$ cat config.mk
export PLATFORM = asap7
export DESIGN_NAME = plru_way_controller
export DESIGN_NICKNAME = d
export VERILOG_FILES = /design/src/rtl/plru_way_controller.sv
export SDC_FILE = /design/constraint.sdc
export NUM_CORES = 1
export LEC_CHECK = 0
export ABC_CLOCK_PERIOD_IN_PS = 360
export BUFFER_PORTS_ARGS = -buffer_cell BUFx2_ASAP7_75t_R
export CORE_UTILIZATION = 36
export CORNER = TC
export DETAILED_ROUTE_END_ITERATION = 10
export PLACE_DENSITY_LB_ADDON = 0.12
export SLEW_MARGIN = 20
export SYNTH_ARGS = -nofsm -noshare
export SYNTH_HDL_FRONTEND = slang
export SYNTH_SLANG_ARGS = --single-unit
export TNS_END_PERCENT = 1
$ cat constraint.sdc
# times in ps, capacitances in fF
create_clock -name clock -period 360 [get_ports clock]
set_input_delay 72 -clock clock [delete_from_list [all_inputs] [get_ports clock]]
set_output_delay 72 -clock clock [all_outputs]
set_load 3 [all_outputs]
$ cat src/rtl/plru_way_controller.sv
// Tree pseudo-LRU way controller: one 7-bit PLRU tree per set, hit/victim way
// select per request, and a sequential flush that clears every tree.
module plru_way_controller #(
  parameter int unsigned WAYS       = 8,
  parameter int unsigned SETS       = 16,
  parameter int unsigned INDEX_BITS = 4
) (
  input  logic                  clock,
  input  logic                  reset_n,
  input  logic                  req_valid,
  output logic                  req_ready,
  input  logic [INDEX_BITS-1:0] req_index,
  input  logic                  req_hit,
  input  logic [2:0]            req_hit_way,
  input  logic                  flush_req,
  output logic                  resp_valid,
  output logic [2:0]            resp_way,
  output logic                  resp_victim,
  output logic                  flush_done
);

  localparam int unsigned TREE_W = WAYS - 1;
  localparam int unsigned CNT_W  = INDEX_BITS + 1;
  localparam logic [CNT_W-1:0] LAST_SET = CNT_W'(SETS - 1);

  typedef enum logic [1:0] {
    IDLE    = 2'd0,
    LOOKUP  = 2'd1,
    RESPOND = 2'd2,
    FLUSH   = 2'd3
  } state_t;

  state_t                state;
  state_t                state_next;
  logic [CNT_W-1:0]      cnt;
  logic [CNT_W-1:0]      cnt_next;
  logic                  accept;

  logic [TREE_W-1:0]     tree [SETS];
  logic [INDEX_BITS-1:0] idx_q;
  logic                  hit_q;
  logic [2:0]            hit_way_q;

  logic [TREE_W-1:0]     cur;
  logic [TREE_W-1:0]     upd;
  logic [3:0]            lvl2;
  logic [3:0]            lvl2_upd;
  logic [2:0]            victim;
  logic [2:0]            way_sel;

  // State and flush counter register
  always_ff @(posedge clock or negedge reset_n) begin
    if (!reset_n) begin
      state <= IDLE;
      cnt   <= '0;
    end else begin
      state <= state_next;
      cnt   <= cnt_next;
    end
  end

  // Next-state logic; a flush takes priority over a simultaneous request
  always_comb begin
    state_next = state;
    cnt_next   = cnt;
    accept     = 1'b0;
    case (state)
      IDLE: begin
        if (flush_req) begin
          state_next = FLUSH;
          cnt_next   = '0;
        end else if (req_valid) begin
          state_next = LOOKUP;
          accept     = 1'b1;
        end
      end
      LOOKUP:  state_next = RESPOND;
      RESPOND: state_next = IDLE;
      FLUSH: begin
        cnt_next = cnt + CNT_W'(1);
        if (cnt == LAST_SET) state_next = IDLE;
      end
      default: state_next = IDLE;
    endcase
  end

  // Latch the accepted request for the lookup cycle
  always_ff @(posedge clock or negedge reset_n) begin
    if (!reset_n) begin
      idx_q     <= '0;
      hit_q     <= 1'b0;
      hit_way_q <= '0;
    end else if (accept) begin
      idx_q     <= req_index;
      hit_q     <= req_hit;
      hit_way_q <= req_hit_way;
    end
  end

  // Victim walk and path update: each node on the accessed path points away
  always_comb begin
    cur       = tree[idx_q];
    lvl2      = cur[6:3];
    victim    = '0;
    victim[2] = cur[0];
    victim[1] = victim[2] ? cur[2] : cur[1];
    victim[0] = lvl2[victim[2:1]];
    way_sel   = hit_q ? hit_way_q : victim;
    upd       = cur;
    upd[0]    = ~way_sel[2];
    if (way_sel[2]) upd[2] = ~way_sel[1];
    else            upd[1] = ~way_sel[1];
    lvl2_upd  = lvl2;
    lvl2_upd[way_sel[2:1]] = ~way_sel[0];
    upd[6:3]  = lvl2_upd;
  end

  // Tree storage: write-back on lookup, one set cleared per flush cycle
  always_ff @(posedge clock or negedge reset_n) begin
    if (!reset_n) begin
      for (int i = 0; i < int'(SETS); i++) tree[i] <= '0;
    end else if (state == LOOKUP) begin
      tree[idx_q] <= upd;
    end else if (state == FLUSH) begin
      tree[cnt[INDEX_BITS-1:0]] <= '0;
    end
  end

  // Registered outputs derived from next state; way/victim hold until next lookup
  always_ff @(posedge clock or negedge reset_n) begin
    if (!reset_n) begin
      req_ready   <= 1'b1;
      resp_valid  <= 1'b0;
      flush_done  <= 1'b0;
      resp_way    <= '0;
      resp_victim <= 1'b0;
    end else begin
      req_ready   <= (state_next == IDLE);
      resp_valid  <= (state_next == RESPOND);
      flush_done  <= (state_next == FLUSH) && (cnt_next == LAST_SET);
      if (state == LOOKUP) begin
        resp_way    <= way_sel;
        resp_victim <= ~hit_q;
      end
    end
  end

endmodule

==> results.ini <==
[grt]
overflow = 0
grt_pass1_wl_um = 4145
grtUsageTotal_pct = 9.340
first_global_vias = 6877
grt_max_degree = 52

[cells_and_area]
final_area_sq_um = 127.7
fin_util_pct = 43.44
synthToLayoutAreaGrowth_pct = 18.15
diodes = 0
nFillCells = 1528
post_route_cells_drive_above_1_share_pct = 27.39
nets = 942

[timing]
slew_headroom_pct = 52.98
slew_violations = 0
finClkSkew_ps = 10.91
fin_crit_ps = 407.1
period_share_pct = 113.1
setup_ws_ps = -47.09
max_freq_ghz = 2.456
rsz0062_at_grt = true
setup_viol = 105
finalSetupTns_ps = -3834
finalHoldViolCount = 0
tightest_slew_ps = 150.5

[logic_synthesis]
yosys_warnings = 1
syn_avg_cell_area_sq_um = 0.1456
synthesis.instances = 742
netlist_area_sq_um = 108.1
ys_seq_area_share_pct = 47.00
ys_ff_latch = 134
yosysUniqueCellTypes = 35
ys.flop_type = DFFASRHQNx1
async_reset_ff_share_pct = 100.0

[setup_path]
cp_max_fo = 12
worstSetupPathType = reg2reg
cp.required_ps = 439
endpoint_kind = flop
critPathLaunchType = flop
crit_arrival_ps = 486
ff2ff_path_depth = 11

[cts]
path_clk_slew_ps = 15
cts_buffers = 17
clock_path_buffers = 2
clk-insertion-delay-late_ps = 91
cts.root.buffer_cell = BUFx4
clock_sinks = 134
tritoncts = built
htreeDepth = 4

[pwr]
power.density_nw_per_um2 = 24000
p_leak_nw = 86.79
ir_drop_mv = 8.542

[place]
dp_slack_ps = -48.63
place_hpwl_um = 1935
gp_congestion = 0.5711
detailed_place.area_sq_um = 120.3
port_buffers = 18

[die]
start_util_pct = 36.77
fp-row-count = 63
dieWidth_um = 19.33
dieArea_sq_um = 373.5
core_region_area_sq_um = 293.9
io_pins = 19
fp.dieH_um = 19.33

[route]
vias_per_cell = 7.324
totalWireLength_um = 2776
ant_nets = 0
num_vias = 7822
dr.pass1.iters = 4
drt_iter0_drc = 228
remaining_drc_errors = 0
wl_per_cell_um = 2.599

[hold_path]
hold_depth = 2
min_path_type = in2reg

[run_status]
status = finished with violations
violations = setup timing

[run]
cap_violations = 0

[cells in the final DEF, fill, tap and decap left out, types with 2 or more instances in the layout]
cell type,count
BUFx12f,2
NAND2x1,79
AND4x1,4
OR4x1,3
OAI22x1,48
BUFx10,20
OA22x2,5
AO33x2,2
AO32x1,2
NOR2x1,77
NAND3x1,7
OA211x2,56
AO211x2,2
INVx1,74
NAND2x2,2
DFFASRHQNx1,134
OR3x1,24
OA31x2,2
BUFx6f,20
OAI21x1,3
BUFx2,25
INVx4,5
AO21x2,20
OR2x2,6
CKINVDCx5p33,3
OA21x2,4
OA33x2,7
AND3x1,20
BUFx3,40
TIEHIx1,134
AND2x2,27
AO21x1,73
BUFx4,2
[stage by stage]
stage                     std cells  hold slack [ps]  total power (W)
after CTS                      1060            2.472         0.003055
after global routing           1068            2.416         0.003170
final                          1068            7.290         0.003064
after detailed placement       1025            57.19         0.002538
after global placement         1025            57.17         0.002537
after floorplan                 875            45.33         0.002171
[report_power, final]
group          leakage (nW)  internal, W  switching [W]
registers              21.1     0.000639       0.000155
clock network          7.48     0.000256       0.000199
logic                  58.2     0.000815       0.000999
total                  86.8      0.00171        0.00135
[Yosys cell counts, types with 3 or more instances]
cell | n | area, sq um
OAI22x1 | 48 | 6.998
BUFx2 | 41 | 2.989
AND3x1 | 20 | 1.750
NOR2x1 | 77 | 6.736
DFFASRHQNx1 | 134 | 50.80
OA211x2 | 56 | 6.532
AND4x1 | 4 | 0.4082
AO21x1 | 73 | 6.386
AO21x2 | 20 | 2.041
OR4x1 | 3 | 0.3062
INVx1 | 75 | 3.281
BUFx6f | 9 | 1.312
NAND3x1 | 7 | 1.123
OA33x2 | 7 | 1.021
NAND2x1 | 80 | 6.998
OA22x2 | 3 | 0.4374
OR3x1 | 24 | 2.100
OAI21x1 | 3 | 0.3499
OR2x2 | 6 | 0.5249
BUFx4f | 4 | 0.4666
OA21x2 | 4 | 0.4082
AND2x2 | 27 | 2.362
[cells by family (layout without fill, tap and decap cells)]
family	Yosys count	count (layout)	synth area share (%)
AND/OR/NAND/NOR	251	251	21.05
AO/OA/AOI/OAI	225	227	24.07
flip-flops	134	134	47.00
buffers and inverters	130	195	7.690
other	1	134	0.04047
XOR/XNOR	1	1	0.1484
[area by class of cell]
cell class / instances / area (sq um) / area share, %
tie cells: 134 / 5.861 / 4.591
well taps: 126 / 3.674 / 2.878
repair buffers: 89 / 8.981 / 7.034
multi-input cells: 479 / 49.27 / 38.59
clock buffers: 21 / 4.184 / 3.277
clock inverters: 10 / 1.618 / 1.268
inverters: 75 / 3.295 / 2.581
flip-flops and latches: 134 / 50.80 / 39.79
[critical path, cell delays in order (launching register included)]
cell and delay, ps:
DFFASRHQNx1 60, BUFx6f 31, BUFx4f 30, AND2x2 24
AO211x2 22, OA211x2 34, OR3x1 32, AO33x2 41
AO22x2 36, OA21x2 30, BUFx6f 22, AO21x1 26
[timing repair]
action / CTS / global route
hold buffers: 0 / 8
setup buffers: 1 / 0
resized for setup: 7 / 6
hold endpoints to repair: 0 / 10
cloned: 3 / 0
endpoints found under the setup margin: 112 / 115
pin swaps: 6 / 17
[path summary, 6_finish.rpt]
path / start / endpoint / slack, ps
setup / recovery: idx_q[1]$_DFFE_PN0P_ / tree[5]$_DFFE_PN0P_ / -47
hold / removal: req_index[1] / idx_q[1]$_DFFE_PN0P_ / 7
setup reg to reg: idx_q[1]$_DFFE_PN0P_ / tree[5]$_DFFE_PN0P_ / -47
hold reg to reg: tree[37]$_DFFE_PN0P_ / tree[37]$_DFFE_PN0P_ / 57
max in group asynchronous: reset_n / tree[99]$_DFFE_PN0P_ / 234
min in group asynchronous: reset_n / resp_valid$_DFF_PN0_ / 19
[flip-flops by register name (all words and copies together), names as in the netlist, 2 cells and up]
signal	flops
tree	112
resp_way	3
idx_q	4
cnt	5
state	2
hit_way_q	3
[metal layers]
layer | vias up | track usage (%) | wire length [um]
M7 | - | 0 | 0
M6 | 0 | 0 | 0
M5 | 2 | 1.641 | 37
M4 | 37 | 2.259 | 180
M3 | 370 | 18.55 | 1361
M2 | 4625 | 23.20 | 1196
M1 | 2788 | - | -
No activity file was read; power rests on OpenSTA's default activity.
